[config.mk]
export PLATFORM = asap7
export DESIGN_NAME = avalon_mm_req_arbiter
export DESIGN_NICKNAME = d
export VERILOG_FILES = /design/src/rtl/avalon_mm_req_arbiter.sv
export SDC_FILE = /design/constraint.sdc
export NUM_CORES = 1
export LEC_CHECK = 0
export BUFFER_PORTS_ARGS = -buffer_cell BUFx2_ASAP7_75t_R
export CORE_UTILIZATION = 46
export CORNER = BC
export DETAILED_ROUTE_END_ITERATION = 7
export PLACE_DENSITY = 0.78
export SLEW_MARGIN = 20
export SYNTH_ARGS = -nofsm -noshare
export SYNTH_HDL_FRONTEND = slang
export SYNTH_SLANG_ARGS = --single-unit
[constraint.sdc]
# times in ps, capacitances in fF
create_clock -name clk_clk -period 430 [get_ports clk_clk]
set_input_delay 43 -clock clk_clk [delete_from_list [all_inputs] [get_ports clk_clk]]
set_output_delay 43 -clock clk_clk [all_outputs]
set_load 1 [all_outputs]
[src/rtl/avalon_mm_req_arbiter.sv]
`default_nettype none
// ============================================================================
// Module   : avalon_mm_req_arbiter
// Brief    : Round-robin IF/DM arbiter onto one Avalon-MM bridge slave port;
//            single outstanding transfer with a read-completion timeout.
// Revision : 1.0
// ============================================================================
module avalon_mm_req_arbiter #(
    parameter int ADDR_W  = 28,
    parameter int DATA_W  = 32,
    parameter int TMO_CYC = 255
) (
    input  logic                clk_clk,
    input  logic                reset_reset,
    input  logic                if_req,
    input  logic                if_we,
    input  logic [ADDR_W-1:0]   if_addr,
    input  logic [DATA_W-1:0]   if_wdata,
    input  logic [DATA_W/8-1:0] if_be,
    output logic                if_done,
    output logic [DATA_W-1:0]   if_rdata,
    output logic                if_err,
    input  logic                dm_req,
    input  logic                dm_we,
    input  logic [ADDR_W-1:0]   dm_addr,
    input  logic [DATA_W-1:0]   dm_wdata,
    input  logic [DATA_W/8-1:0] dm_be,
    output logic                dm_done,
    output logic [DATA_W-1:0]   dm_rdata,
    output logic                dm_err,
    output logic [ADDR_W-1:0]   av_address,
    output logic                av_read,
    output logic                av_write,
    output logic [DATA_W-1:0]   av_writedata,
    output logic [DATA_W/8-1:0] av_byteenable,
    output logic                av_burstcount,
    input  logic                av_waitrequest,
    input  logic [DATA_W-1:0]   av_readdata,
    input  logic                av_readdatavalid,
    output logic                busy
);

    localparam int BE_W  = DATA_W / 8;
    localparam int CNT_W = (TMO_CYC > 1) ? $clog2(TMO_CYC) : 1;

    localparam logic [CNT_W-1:0] c_tmo_last = CNT_W'(TMO_CYC - 1);
    localparam logic             c_own_if   = 1'b0;
    localparam logic             c_own_dm   = 1'b1;

    typedef enum logic [1:0] {
        S_IDLE   = 2'd0,
        S_CMD    = 2'd1,
        S_RDWAIT = 2'd2,
        S_RESP   = 2'd3
    } state_t;

    state_t              r_state, w_state;
    logic                r_owner, w_owner;
    logic                r_last_grant, w_last_grant;
    logic                r_we, w_we;
    logic [CNT_W-1:0]    r_cnt, w_cnt;
    logic [ADDR_W-1:0]   r_address, w_address;
    logic                r_read, w_read;
    logic                r_write, w_write;
    logic [DATA_W-1:0]   r_wdata, w_wdata;
    logic [BE_W-1:0]     r_be, w_be;
    logic                r_if_done, w_if_done;
    logic                r_dm_done, w_dm_done;
    logic                r_if_err, w_if_err;
    logic                r_dm_err, w_dm_err;
    logic [DATA_W-1:0]   r_if_rdata, w_if_rdata;
    logic [DATA_W-1:0]   r_dm_rdata, w_dm_rdata;
    logic                r_busy, w_busy;

    logic                w_pick_dm;
    logic                w_rsp_valid;
    logic                w_rsp_rd;
    logic                w_rsp_err;
    logic [DATA_W-1:0]   w_rsp_data;

    // On a tie the requester that did not win last time gets the bus.
    assign w_pick_dm = dm_req && (!if_req || (r_last_grant == c_own_if));

    always_comb begin
        w_state      = r_state;
        w_owner      = r_owner;
        w_last_grant = r_last_grant;
        w_we         = r_we;
        w_cnt        = r_cnt;
        w_address    = r_address;
        w_read       = r_read;
        w_write      = r_write;
        w_wdata      = r_wdata;
        w_be         = r_be;
        w_if_done    = 1'b0;
        w_dm_done    = 1'b0;
        w_if_err     = 1'b0;
        w_dm_err     = 1'b0;
        w_if_rdata   = r_if_rdata;
        w_dm_rdata   = r_dm_rdata;
        w_rsp_valid  = 1'b0;
        w_rsp_rd     = 1'b0;
        w_rsp_err    = 1'b0;
        w_rsp_data   = '0;

        case (r_state)
            S_IDLE: begin
                if (if_req || dm_req) begin
                    w_owner   = w_pick_dm ? c_own_dm : c_own_if;
                    w_we      = w_pick_dm ? dm_we    : if_we;
                    w_address = w_pick_dm ? dm_addr  : if_addr;
                    w_wdata   = w_pick_dm ? dm_wdata : if_wdata;
                    w_be      = w_pick_dm ? dm_be    : if_be;
                    w_read    = !w_we;
                    w_write   = w_we;
                    w_state   = S_CMD;
                end
            end
            S_CMD: begin
                if (!av_waitrequest) begin
                    w_read  = 1'b0;
                    w_write = 1'b0;
                    if (r_we) begin
                        w_rsp_valid = 1'b1;
                    end else if (av_readdatavalid) begin
                        w_rsp_valid = 1'b1;
                        w_rsp_rd    = 1'b1;
                        w_rsp_data  = av_readdata;
                    end else begin
                        w_cnt   = '0;
                        w_state = S_RDWAIT;
                    end
                end
            end
            S_RDWAIT: begin
                if (av_readdatavalid) begin
                    w_rsp_valid = 1'b1;
                    w_rsp_rd    = 1'b1;
                    w_rsp_data  = av_readdata;
                end else if (r_cnt == c_tmo_last) begin
                    // Hung slave: complete with error and zeroed data.
                    w_rsp_valid = 1'b1;
                    w_rsp_rd    = 1'b1;
                    w_rsp_err   = 1'b1;
                end else begin
                    w_cnt = r_cnt + CNT_W'(1);
                end
            end
            S_RESP: begin
                w_last_grant = r_owner;
                w_state      = S_IDLE;
            end
            default: w_state = S_IDLE;
        endcase

        if (w_rsp_valid) begin
            w_state = S_RESP;
            if (r_owner == c_own_dm) begin
                w_dm_done = 1'b1;
                w_dm_err  = w_rsp_err;
                if (w_rsp_rd) w_dm_rdata = w_rsp_data;
            end else begin
                w_if_done = 1'b1;
                w_if_err  = w_rsp_err;
                if (w_rsp_rd) w_if_rdata = w_rsp_data;
            end
        end

        w_busy = (w_state != S_IDLE);
    end

    always_ff @(posedge clk_clk or posedge reset_reset) begin
        if (reset_reset) begin
            r_state      <= S_IDLE;
            r_owner      <= c_own_if;
            r_last_grant <= c_own_dm;
            r_we         <= 1'b0;
            r_cnt        <= '0;
            r_address    <= '0;
            r_read       <= 1'b0;
            r_write      <= 1'b0;
            r_wdata      <= '0;
            r_be         <= '0;
            r_if_done    <= 1'b0;
            r_dm_done    <= 1'b0;
            r_if_err     <= 1'b0;
            r_dm_err     <= 1'b0;
            r_if_rdata   <= '0;
            r_dm_rdata   <= '0;
            r_busy       <= 1'b0;
        end else begin
            r_state      <= w_state;
            r_owner      <= w_owner;
            r_last_grant <= w_last_grant;
            r_we         <= w_we;
            r_cnt        <= w_cnt;
            r_address    <= w_address;
            r_read       <= w_read;
            r_write      <= w_write;
            r_wdata      <= w_wdata;
            r_be         <= w_be;
            r_if_done    <= w_if_done;
            r_dm_done    <= w_dm_done;
            r_if_err     <= w_if_err;
            r_dm_err     <= w_dm_err;
            r_if_rdata   <= w_if_rdata;
            r_dm_rdata   <= w_dm_rdata;
            r_busy       <= w_busy;
        end
    end

    assign if_done       = r_if_done;
    assign if_err        = r_if_err;
    assign if_rdata      = r_if_rdata;
    assign dm_done       = r_dm_done;
    assign dm_err        = r_dm_err;
    assign dm_rdata      = r_dm_rdata;
    assign av_address    = r_address;
    assign av_read       = r_read;
    assign av_write      = r_write;
    assign av_writedata  = r_wdata;
    assign av_byteenable = r_be;
    assign av_burstcount = 1'b1;
    assign busy          = r_busy;

endmodule
`default_nettype wire

Word-level counts from Yosys, hierarchy flattened:

Index checks and enable logic that the tools add are counted.

* logic and storage cells: 89
* register bits: 148
* output and inout port bits: 136
* bits of input ports: 168

* bitwise gates (word level): 2
* equal/unequal tests: 10
* reduce and logical (&&, ||, !) cells: 14
* mux-type cells: 45
* add/subtract/negate cells: 1

Operators by type and width (count)
* 32-bit 2-to-1 mux: 4
* 32-bit one-hot mux with 2 select lines: 1
* 8-bit 2-to-1 mux: 5
* 28-bit 2-to-1 mux: 1
* 1-bit 2-to-1 mux: 22
* 8-bit one-hot mux with 2 select lines: 1
* 2-bit inequality test, second input constant: 6
* 2-bit 2-to-1 mux: 5
* 3-bit AND reduction: 3
* 8-bit by 1-bit adder with 8-bit output, second input constant: 1
* 8-bit == test, second input constant: 1
* 1-bit one-hot mux with 2 select lines: 4
* 2-bit one-hot mux with 3 select lines: 1
* 6-bit AND reduction: 1
* 2-bit nonzero test: 3
* 2-bit == test, second input constant: 2
* 4-bit 2-to-1 mux: 1
* 2-bit by 1-bit == test with 1-bit output, second input constant: 1
* 1-bit zero test: 2
* 2-bit zero test: 1
* 1-bit logical OR: 2
* 1-bit inverter: 2
* 2-bit AND reduction: 1
* 1-bit logical AND: 1

Depth between registers and ports, before layout:

Gate-level depths: netlist of the first run.

* word-level depth: 7
* depth in mapped cells: 7
* gate-level depth less buffers: 5

Worst setup path after synthesis of the first run:

No wires, ideal clock.

* path type: reg2reg
* from: reg r_state[1]
* to: reg r_dm_rdata[0] (netlist: dm_rdata[0])
* cell stages (with the launch flop): 7
* setup slack: 226.5 ps
* arrival: 198.2 ps
* path buffers: 1
* library setup time: 5.3 ps
* required time: 424.7 ps
* clock period less this slack: 203.5 ps
* cell sequence: DFFASRHQNx1 > INVx1 > NAND2x1 > OR5x1 > AO21x2 > BUFx6f > AO22x2

* cells in the longest elaborated chain, start to end: 3
* elaborated cells on any way between the ends: 6
* those cells by class: eq/ne: 2; mux: 3; reduce/logical: 1

Ends and longest elaborated chain
* start, declared: RTL line 57 `state_t r_state, w_state;`
* start signal, assigned: RTL line 192 `r_state <= w_state;`
* 2-bit == test / 2-bit by 1-bit == test with 1-bit output (equally long branches): RTL line 106 `case (r_state)`
* 1-bit one-hot mux with 2 select lines: RTL line 106
* 3-bit AND reduction (no line)
* end signal, assigned: RTL line 207 `r_dm_rdata <= w_dm_rdata;`
* end, declared: RTL line 72 `logic [DATA_W-1:0] r_dm_rdata, w_dm_rdata;`

Parallel ways exist; a longest one is shown, timed or not.
A chain may end at the register's enable or synchronous reset.

Final worst setup path of the first run:

* from: reg r_state[1]
* to: reg r_if_rdata[10] (netlist: if_rdata[10])

* cells in the longest elaborated chain, start to end: 3
* elaborated cells on any way between the ends: 6
* those cells by class: eq/ne: 2; mux: 3; reduce/logical: 1

Ends and longest elaborated chain
* 2-bit == test / 2-bit by 1-bit == test with 1-bit output (equally long branches): RTL line 106
* 1-bit one-hot mux with 2 select lines: RTL line 106
* 3-bit AND reduction (no line)
* end signal, assigned: RTL line 206 `r_if_rdata <= w_if_rdata;`
* end, declared: RTL line 71 `logic [DATA_W-1:0] r_if_rdata, w_if_rdata;`

Parallel ways exist; a longest one is shown, timed or not.

==> results of run 1 <==
==> cell type report <==
| cell class | instances | area (um^2) |
|---|---|---|
| Clock buffer | 17 | 3.37 |
| Clock inverter | 15 | 4.13 |
| Fill cell | 1143 | 83.9 |
| Inverter | 214 | 9.39 |
| Multi-Input combinational cell | 329 | 37.2 |
| Sequential cell | 148 | 56.1 |
| Tap cell | 112 | 3.27 |
| Tie cell | 149 | 6.52 |
| Timing Repair Buffer | 343 | 25.6 |
==> registers in the layout, indices dropped and copies added, names as in the netlist <==
register,count
r_state,2
av_write,1
busy,1
av_writedata,32
r_cnt,8
dm_err,1
r_last_grant,1
r_owner,1
av_read,1
dm_rdata,32
r_we,1
if_done,1
if_err,1
dm_done,1
av_address,28
av_byteenable,4
if_rdata,32
==> worst max-delay path, stage by stage, from the launching register on <==
cell and delay (ps):
DFFASRHQNx1 54, INVx1 23, NAND2x1 28, AO21x1 32, NOR2x1 70, AO22x2 39
==> placed cells by master (no fill, tap or decap), drive strengths merged, types with 4 or more instances in the layout <==
master | netlist | final
BUF | 44 | 360
INV | 214 | 218
TIEHI | 1 | 149
DFFASRHQN | 148 | 148
OA211 | 68 | 68
AOI21 | 68 | 68
NAND2 | 67 | 67
AO22 | 64 | 64
CKINVDC | 0 | 11
OR3 | 10 | 10
AND3 | 9 | 9
AO21 | 9 | 9
OAI21 | 8 | 8
NOR2 | 7 | 7
OR5 | 5 | 5
OR2 | 4 | 4
==> cells in the mapped netlist <==
cell and instances:
INVx1 214, DFFASRHQNx1 148, AOI21x1 68, OA211x2 68, NAND2x1 67, AO22x2 60, BUFx2 38, OR3x1 10
AND3x1 9, OAI21x1 8, AO21x1 7, NOR2x1 7, BUFx6f 6, OR5x1 5, AO22x1 4, OR2x2 4
AND2x2 3, OA21x2 3, AO21x2 2, AO31x2 2, OR4x1 2, TIEHIx1 1
==> kinds of logic (layout without fill, tap and decap cells) <==
family / Yosys count / after routing / share of synthesized area
flip-flops: 148 / 148 / 0.528
buffers and inverters: 258 / 589 / 0.122
AND/OR/NAND/NOR: 107 / 107 / 0.0897
AO/OA/AOI/OAI: 222 / 222 / 0.260
other: 1 / 149 / 0.000411
==> power by group <==
part | switching [mW] | leakage [nW] | internal, mW
combinational | 0.558 | 43.2 | 0.574
clock | 0.268 | 4.99 | 0.259
sequential | 0.154 | 17.3 | 0.874
total | 0.981 | 65.5 | 1.71
==> worst paths after layout <==
path	startpoint	endpoint	slack, ps
hold reg to reg	av_writedata[19]	av_writedata[19]	39
hold / removal	reset_reset	if_rdata[13]	0.7
setup reg to reg	r_state[1]	if_rdata[10]	152
setup / recovery	r_state[1]	if_rdata[10]	152
max in group asynchronous	reset_reset	dm_rdata[1]	285
min in group clk_clk	av_readdata[22]	if_rdata[22]	5
==> routing by layer <==
metal / up-vias / wire length [um] / GRT usage
M1: 3137 / - / -
M2: 4361 / 841 / 0.224
M3: 682 / 1140 / 0.193
M4: 151 / 419 / 0.0622
M5: 0 / 149 / 0.0426
M6: 0 / 0 / 0
M7: - / 0 / 0
==> metrics.md, run 1 <==
| Metric | Value |
|---|---|
| Setup Skew | `4.81 ps` |
| # clock sinks | `148` |
| Largest cells by area after synthesis | `DFFASRHQNx1, INVx1, AO22x2` |
| Cells after Synth | `736` |
| Die outline height | `17.2 um` |
| Core area | `229 um^2` |
| Setup TNS Final | `0 ps` |
| Tcrit/Tclk final | `0.647` |
| Clk slew on worst S/H paths | `15 ps` |
| CTS HTree Levels | `4` |
| Setup WS pre-CTS | `166 ps` |
| WS Path Type | `flip-flop to flip-flop` |
| Arr. time, crit path | `325 ps` |
| Top-area cell type share of the netlist area | `0.528` |
| DRT iter0 DRCs | `154` |
| Hold buffer count at cts | `32` |
| Post-Syn Area | `106 um^2` |
| Yosys cell types | `22` |
| Routed wire length | `2550 um` |
| Placed Area | `135 um^2` |
| Post-DP HPWL | `1950 um` |
| Num CTS Buffers | `17` |
| Area delta synth->final | `36.9%` |
| Clk root buf | `BUFx4` |
| Final worst slack | `152 ps` |
| Unrepaired setup endpoints after global routing | `false` |
| Worst vdd ir | `5.01 mV` |
| Crit-path max FO | `32` |
| Top Ports | `304` |
| Critical path endpoint category | `flip-flop` |
| Drt via density | `6.28` |
| Post-synthesis sequential area ratio | `0.528` |
| Critical Path RT | `477 ps` |
| Cells after DPL | `1,261` |
| Register-to-Register Path Depth | `5` |
| Pwr/cell area | `18,500 nW/um^2` |
| First-pass GRT wire length | `4010 um` |
| Slew margin rel. | `0.449` |
| Final ANT Viol Nets | `0` |
| Design area | `146 um^2` |
| DIE WIDTH | `17.2 um` |
| Final hold viol count | `0` |
| Die area | `296 um^2` |
| Total power | `2.69 mW` |
| Syn avg cell area | `0.144 um^2` |
| Max Slew Vio Count | `0` |
| Max-cap violation count | `0` |
| Final Util | `0.634` |
| Peak Freq | `3590 MHz` |
| Pin count of the biggest net entering global routing | `89` |
| Post-CTS Setup Repair Bufs | `0` |
| Worst slew pin tran | `176 ps` |
| Share of post-route cells with drive strength above 1 | `0.426` |
| Most area-hungry cell type in the Yosys netlist | `DFFASRHQNx1` |
| # setup viols final | `0` |
| Antenna cells | `0` |
| Worst min-delay path class | `input pin to asynchronous set/reset pin` |
| Core Rows | `56` |
| Grt ovf | `0` |
| Vias in the first global route | `8,010` |
| Warnings from Yosys | `1` |
| TritonCTS clock tree | `built` |
| Worst Setup Start Kind | `flip-flop` |
| I/O Buffers | `302` |
| Wire per inst | `1.92 um` |
| P_leak | `65.5 nW` |
| Worst skew pair latency | `63 ps` |
| Post_cts resized | `0` |
| Max clock buf depth | `2` |
| # DRC | `0` |
| Initial core utilization | `0.464` |
| Yosys reg bits | `148` |
| Final RePlAce weighted congestion | `0.553` |
| First-pass iteration count of the detailed router | `4` |
| Detailed-route via count | `8,331` |
| WHS | `0.721 ps` |
| Outcome | `finished, final reports clean` |
| Clock period minus worst slack | `278 ps` |
| Nets | `1,370` |
| Non-Filler Instances | `1,327` |
| GRT Resource Usage Total | `0.105` |
Note: power is estimated with default switching activity, not from simulation.
==> run 2, diff against run 1 <==
==> constraint.sdc (replaced) <==
# times in ps, capacitances in fF
create_clock -name clk_clk -period 226 [get_ports clk_clk]
set_input_delay 22.6 -clock clk_clk [delete_from_list [all_inputs] [get_ports clk_clk]]
set_output_delay 22.6 -clock clk_clk [all_outputs]
set_load 1 [all_outputs]
==> run 2 against run 1 <==
  * Clock power up 92%
  * Global-route usage increased by 1.9 points
  * Cell count increased by 29%
  * Utilization increased by 13 points
  * Critical path type unchanged
  * Register-to-register slack lost 160 ps
  * The flow now finishes with violations (negative setup slack)
  * Critical endpoint is now av_address[3]
  * Wire length increased by 31%
  * First-iteration DRC count grew 49%
==> metrics.md, run 2 (same netlist as run 1, synthesis figures left out) <==
| Metric | Value |
|---|---|
| Outcome | `complete, but fails checks` |
| Violations in the final reports | `negative setup slack` |
| Max-cap violation count | `0 (unchanged)` |
| Nets | `1,757 (+28%)` |
| Non-Filler Instances | `1,714 (+29%)` |
| Core area | `229 um^2 (unchanged)` |
| Critical Path RT | `273 ps (-204 ps)` |
| DIE WIDTH | `17.2 um (unchanged)` |
| Peak Freq | `4320 MHz (+20%)` |
| Final hold viol count | `0 (unchanged)` |
| # DRC | `0 (unchanged)` |
| Worst r2r dst | `av_address[3]` |
| Worst Setup EP | `av_address[3]` |
| Post-DP HPWL | `2000 um (+2.4%)` |
| Slew margin rel. | `0.635 (+0.185)` |
| Switch Pwr | `2.13 mW (+120%)` |
| Worst skew pair latency | `63 ps (about the same)` |
| Internal reg-to-reg setup slack | `-6 ps (-157 ps)` |
| Crit-path max FO | `38 (+19%)` |
| Most frequent cells in the layout | `BUFx2, INVx1, TIEHIx1, DFFASRHQNx1` |
| Filler cell count | `881 (-23%)` |
| Setup WS pre-CTS | `20.8 ps (-145 ps)` |
| Clock period minus worst slack | `232 ps (-46.6 ps)` |
| Critical path endpoint category | `flip-flop` |
| Routed wire length | `3330 um (+31%)` |
| Final ANT Viol Nets | `0 (unchanged)` |
| Register-to-Register Path Depth | `8 (+3)` |
| Pin count of the biggest net entering global routing | `42 (-53%)` |
| Antenna cells | `0 (unchanged)` |
| CP Launch Point | `r_state[1]` |
| TritonCTS clock tree | `built` |
| GRT Resource Usage Total | `0.124 (+0.0191)` |
| CP Buf/Inv Count | `4 (+3)` |
| Reg power frac | `0.329 (-0.054)` |
| Final RePlAce weighted congestion | `0.563 (+1.9%)` |
| Core Rows | `56 (unchanged)` |
| Die outline height | `17.2 um (unchanged)` |
| M2 wire length | `982 um (+17%)` |
| Wire per inst | `1.94 um (+1.0%)` |
| Detailed-route via count | `10,525 (+26%)` |
| HP Start | `av_waitrequest` |
| Grt ovf | `0 (unchanged)` |
| P_leak | `85.1 nW (+30%)` |
| WHS | `1.74 ps (+1.02 ps)` |
| Worst min-delay path class | `input pin to flip-flop` |
| First-pass iteration count of the detailed router | `4 (unchanged)` |
| DRT iter0 DRCs | `230 (+49%)` |
| Crit path max-delay family | `compound AO/OA/AOI/OAI gates` |
| WS Path Type | `flip-flop to flip-flop` |
| Vias in the first global route | `9,290 (+16%)` |
| Drt via density | `6.14 (-2.2%)` |
| Clock power frac | `0.171 (-0.025)` |
| Max incr delay on CP | `44 ps (-26 ps)` |
| Worst-path cell chain | `BUFx3 -> AND2x2 -> OA21x2 -> BUFx6f -> OA211x2 -> BUFx2 -> AOI21x1 -> BUFx2` |
| # clock sinks | `148 (unchanged)` |
| Tcrit/Tclk final | `1.03 (+0.378)` |
| Gate power share | `0.500 (+0.079)` |
| Worst slew pin tran | `117 ps (-59.3 ps)` |
| Share of post-route cells with drive strength above 1 | `0.565 (+0.139)` |
| Worst Setup Start Kind | `flip-flop` |
| Sw frac | `0.360 (-0.00539)` |
| Most used cell, CP | `BUFx2` |
| I/O Buffers | `302 (unchanged)` |
| Cells after DPL | `1,289 (+2.2%)` |
| Reg-to-Reg Start | `r_state[1]` |
| Area delta synth->final | `63.9%` |
| CTS HTree Levels | `4 (unchanged)` |
| Internal power | `3.79 mW (+120%)` |
| Num CTS Buffers | `17 (unchanged)` |
| Worst vdd ir | `11.3 mV (+130%)` |
| M4 wire len | `473 um (+13%)` |
| Initial core utilization | `0.464 (unchanged)` |
| Max Slew Vio Count | `0 (unchanged)` |
| Most common cell after layout, fill and taps aside | `BUFx2` |
| Pwr/cell area | `33,900 nW/um^2 (+84%)` |
| Critical path depth | `8 (+3)` |
| Routed length on M3 | `1710 um (+49%)` |
| Clk slew on worst S/H paths | `15 ps (about the same)` |
| Final worst slack | `-5.67 ps (-157 ps)` |
| Slowest stage cell, crit path | `OA211x2` |
| Total power | `5.92 mW (+120%)` |
| Die area | `296 um^2 (unchanged)` |
| Top Ports | `304 (unchanged)` |
| Setup Skew | `4.50 ps (-0.305 ps)` |
| # setup viols final | `27 (+27)` |
| First-pass GRT wire length | `4710 um (+17%)` |
| Clk root buf | `BUFx4` |
| Max clock buf depth | `2 (unchanged)` |
| Arr. time, crit path | `279 ps (-46 ps)` |
run 2: changes by cell type in the layout (fill, tap and decap cells not counted), sizes merged:
cell  delta
BUF    +387
run 2: what timing repair did:
item                                    CTS  global route
setup buffers                             0             2
endpoints found under the hold margin   160            35
endpoints found under the setup margin    0            41
resized for setup                         0             0
hold buffers                            266           125
run 2: worst min-delay path by stage:
stage | slack [ps] | end | depth (start not counted)
after floorplan | 26 | dm_rdata[0] | 1
after global placement | 39 | if_rdata[15] | 2
after detailed placement | 39 | dm_rdata[1] | 2
after CTS | -15 | av_writedata[14] | 4
after global routing | 0.3 | av_address[19] | 5
final | 2 | r_state[1] | 4
run 2: tightest hold or removal path, stage by stage:
cell and delay [ps]:
BUFx2 10, BUFx2 14, OR3x1 20, NAND2x1 10
run 2: power by group through the flow:
stage	sequential, mW	clock, mW	combinational, mW
global route	1.97	1.05	3.07
detailed placement	1.96	0	2.23
floorplan	1.94	0	1.47
global placement	1.96	0	2.21
finish	1.95	1.01	2.96
CTS	1.94	1.01	2.64
run 2: routing by layer:
layer,vias to the layer above,global-route usage
M1,3911,-
M2,5494,0.262
M3,932,0.248
M4,186,0.0563
M5,2,0.0432
M6,0,0
M7,-,0
run 2: through the flow:
step | area (um^2) | TNS, ps | utilization
after floorplan | 113 | 0 | -
after global placement | 138 | 0 | 0.602
after detailed placement | 138 | 0 | 0.602
after CTS | 165 | 0 | 0.719
after global routing | 174 | -9.92 | 0.760
final | 174 | -70.0 | 0.760
run 2: area by class of cell:
| cell class | count | area [um^2] | share of cell area |
|---|---|---|---|
| Timing Repair Buffer | 730 | 54.3 | 0.312 |
| Sequential cell | 148 | 56.1 | 0.322 |
| Tie cell | 149 | 6.52 | 0.0374 |
| Multi-Input combinational cell | 329 | 37.2 | 0.213 |
| Inverter | 214 | 9.39 | 0.0539 |
| Clock buffer | 17 | 3.37 | 0.0193 |
| Clock inverter | 15 | 4.16 | 0.0238 |
| Tap cell | 112 | 3.27 | 0.0187 |
==> run 3, diff against run 2 <==
--- a/config.mk
+++ b/config.mk
@@ -6,10 +6,12 @@
 export NUM_CORES = 1
 export LEC_CHECK = 0
 export BUFFER_PORTS_ARGS = -buffer_cell BUFx2_ASAP7_75t_R
-export CORE_UTILIZATION = 46
+export CELL_PAD_IN_SITES_DETAIL_PLACEMENT = 1
+export CELL_PAD_IN_SITES_GLOBAL_PLACEMENT = 1
+export CORE_UTILIZATION = 36
 export CORNER = BC
 export DETAILED_ROUTE_END_ITERATION = 7
-export PLACE_DENSITY = 0.78
+export PLACE_DENSITY_LB_ADDON = 0.1
 export SLEW_MARGIN = 20
 export SYNTH_ARGS = -nofsm -noshare
 export SYNTH_HDL_FRONTEND = slang
==> run 3 against run 2 <==
  * The flow now finishes without violations
  * Via count decreased by 3.6%
  * Power decreased by 0.94%
  * Worst setup slack better by 12 ps
  * Maximum frequency grew 5.4%
  * Sequential share of layout area grew 0.23 points
  * Utilization fell by 17 points
  * Largest power group unchanged
==> metrics.md, run 3 (same netlist as run 1, synthesis figures left out) <==
| Metric | Value |
|---|---|
| Outcome | `finished, final reports clean` |
| Slew margin rel. | `0.591 (-0.0438)` |
| Clk root buf | `BUFx4` |
| WS Path Type | `flip-flop to flip-flop` |
| Critical Path RT | `273 ps (about the same)` |
| Drt via density | `5.88 (-4.2%)` |
| Most common cell after layout, fill and taps aside | `BUFx2` |
| First-pass iteration count of the detailed router | `3 (-1)` |
| Clk slew on worst S/H paths | `12 ps (-3 ps)` |
| Num CTS Buffers | `17 (unchanged)` |
| Pin count of the biggest net entering global routing | `44 (+4.8%)` |
| Peak Freq | `4550 MHz (+5.4%)` |
| # DRC | `0 (unchanged)` |
| Nets | `1,755 (-0.11%)` |
| Antenna cells | `0 (unchanged)` |
| Top Ports | `304 (unchanged)` |
| Worst Setup EP | `av_address[1]` |
| Max clock buf depth | `2 (unchanged)` |
| GRT Resource Usage Total | `0.104 (-0.0193)` |
| DRT iter0 DRCs | `159 (-31%)` |
| I/O Buffers | `302 (unchanged)` |
| Arr. time, crit path | `267 ps (-11 ps)` |
| Worst slew pin tran | `131 ps (+14.0 ps)` |
| Share of post-route cells with drive strength above 1 | `0.564 (-0.00109)` |
| Non-Filler Instances | `1,724 (+0.58%)` |
| Grt ovf | `0 (unchanged)` |
| Detailed-route via count | `10,143 (-3.6%)` |
| # setup viols final | `0 (-100%)` |
| Reg-to-Reg Start | `r_state[1]` |
| Routed length on M3 | `1710 um (+0.18%)` |
| Unrepaired setup endpoints after global routing | `false` |
| M4 wire len | `375 um (-21%)` |
| Worst skew pair latency | `62 ps (about the same)` |
| Core Rows | `63 (+13%)` |
| TritonCTS clock tree | `built` |
| DIE WIDTH | `19.2 um (+12%)` |
| Register-to-Register Path Depth | `8 (unchanged)` |
| Post_cts resized | `0 (unchanged)` |
| Max Slew Vio Count | `0 (unchanged)` |
| Worst Setup Start Kind | `flip-flop` |
| Most frequent cells in the layout | `BUFx2, INVx1, TIEHIx1, DFFASRHQNx1` |
| Max-cap violation count | `0 (unchanged)` |
| Worst min-delay path class | `input pin to flip-flop` |
| Pwr/cell area | `33,900 nW/um^2 (-0.23%)` |
| Final ANT Viol Nets | `0 (unchanged)` |
| Post-DP HPWL | `2200 um (+10%)` |
| Final RePlAce weighted congestion | `0.546 (-3.0%)` |
| Vias in the first global route | `9,697 (+4.4%)` |
| Die outline height | `19.2 um (+12%)` |
| First-pass GRT wire length | `4860 um (+3.3%)` |
| Core area | `291 um^2 (+27%)` |
| Setup Skew | `3.26 ps (-1.24 ps)` |
| Initial core utilization | `0.365 (-0.0983)` |
| Critical path endpoint category | `flip-flop` |
| Worst vdd ir | `10.6 mV (-6.2%)` |
| Internal reg-to-reg setup slack | `6 ps (+12 ps)` |
| Die area | `368 um^2 (+24%)` |
| Wire per inst | `1.96 um (+0.94%)` |
| Tcrit/Tclk final | `0.973 (-0.0525)` |
| Crit-path max FO | `26 (-32%)` |
| Final hold viol count | `0 (unchanged)` |
| Cells after DPL | `1,307 (+1.4%)` |
| P_leak | `86.3 nW (+1.4%)` |
| M2 wire length | `1140 um (+16%)` |
| Routed wire length | `3380 um (+1.5%)` |
| Area delta synth->final | `62.8%` |
| CP Launch Point | `r_state[1]` |
| # clock sinks | `148 (unchanged)` |
| Clock period minus worst slack | `220 ps (-11.9 ps)` |
| CTS HTree Levels | `4 (unchanged)` |
| Worst r2r dst | `av_address[1]` |
| Setup TNS Final | `0 ps (+70.0 ps)` |
==> run 3: changes by cell type in the layout (fill, tap and decap cells not counted), sizes merged <==
cell / before / now
BUF: 747 / 751
CKINVDC: 11 / 0
INV: 218 / 220
OA21: 3 / 4
==> run 3: power breakdown <==
part	internal [mW]	leakage, nW	switching (mW)
Combinational	1.64	64.2	1.30
Clock	0.595	4.81	0.387
Sequential	1.67	17.3	0.277
==> run 3: what timing repair did <==
item | CTS | global route
setup buffers | 0 | 4
hold buffers | 268 | 114
endpoints found under the hold margin | 169 | 33
endpoints found under the setup margin | 0 | 35
==> run 3: worst min-delay path by stage <==
stage                          startpoint        endpoint  slack [ps]  cells after the start
after detailed placement  av_readdata[29]    if_rdata[29]          39                      2
after global routing           if_addr[5]   av_address[5]         0.4                      5
after floorplan            av_readdata[0]     dm_rdata[0]          26                      1
after CTS                     dm_addr[18]  av_address[18]         -15                      4
final                          if_addr[5]   av_address[5]           2                      5
after global placement    av_readdata[30]    dm_rdata[30]          39                      2
==> run 3: through the flow <==
step	utilization	worst slack, ps	area [um^2]	power, mW	hold WS, ps
after CTS	0.564	1.79	164	5.63	-14.6
after global placement	0.479	21.4	140	4.21	38.9
after global routing	0.594	0.139	173	6.07	0.362
after floorplan	-	8.41	113	3.41	26.0
final	0.594	6.19	173	5.86	1.62
after detailed placement	0.479	20.2	140	4.24	39.3
==> run 3: area by class of cell <==
class,count,area [um^2]
Tie cell,149,6.52
Clock inverter,6,0.481
Tap cell,126,3.67
Sequential cell,148,56.1
Clock buffer,24,4.72
Inverter,214,9.39
Timing Repair Buffer,727,54.9
Multi-Input combinational cell,330,37.3
Fill cell,2338,118
==> run 3: critical path, cell delays in order, from the launching register on <==
cell and delay, ps:
DFFASRHQNx1 42, BUFx3 19, AND2x2 19, OA21x2 23, BUFx6f 22, OA211x2 33
BUFx2 15, AOI21x1 8, BUFx2 16
==> run 3: per-layer routing <==
metal | global-route usage | part of all wire
M2 | 0.208 | 0.34
M3 | 0.216 | 0.51
M4 | 0.0519 | 0.11
M5 | 0.0371 | 0.046
M6 | 0 | 0
M7 | 0 | 0
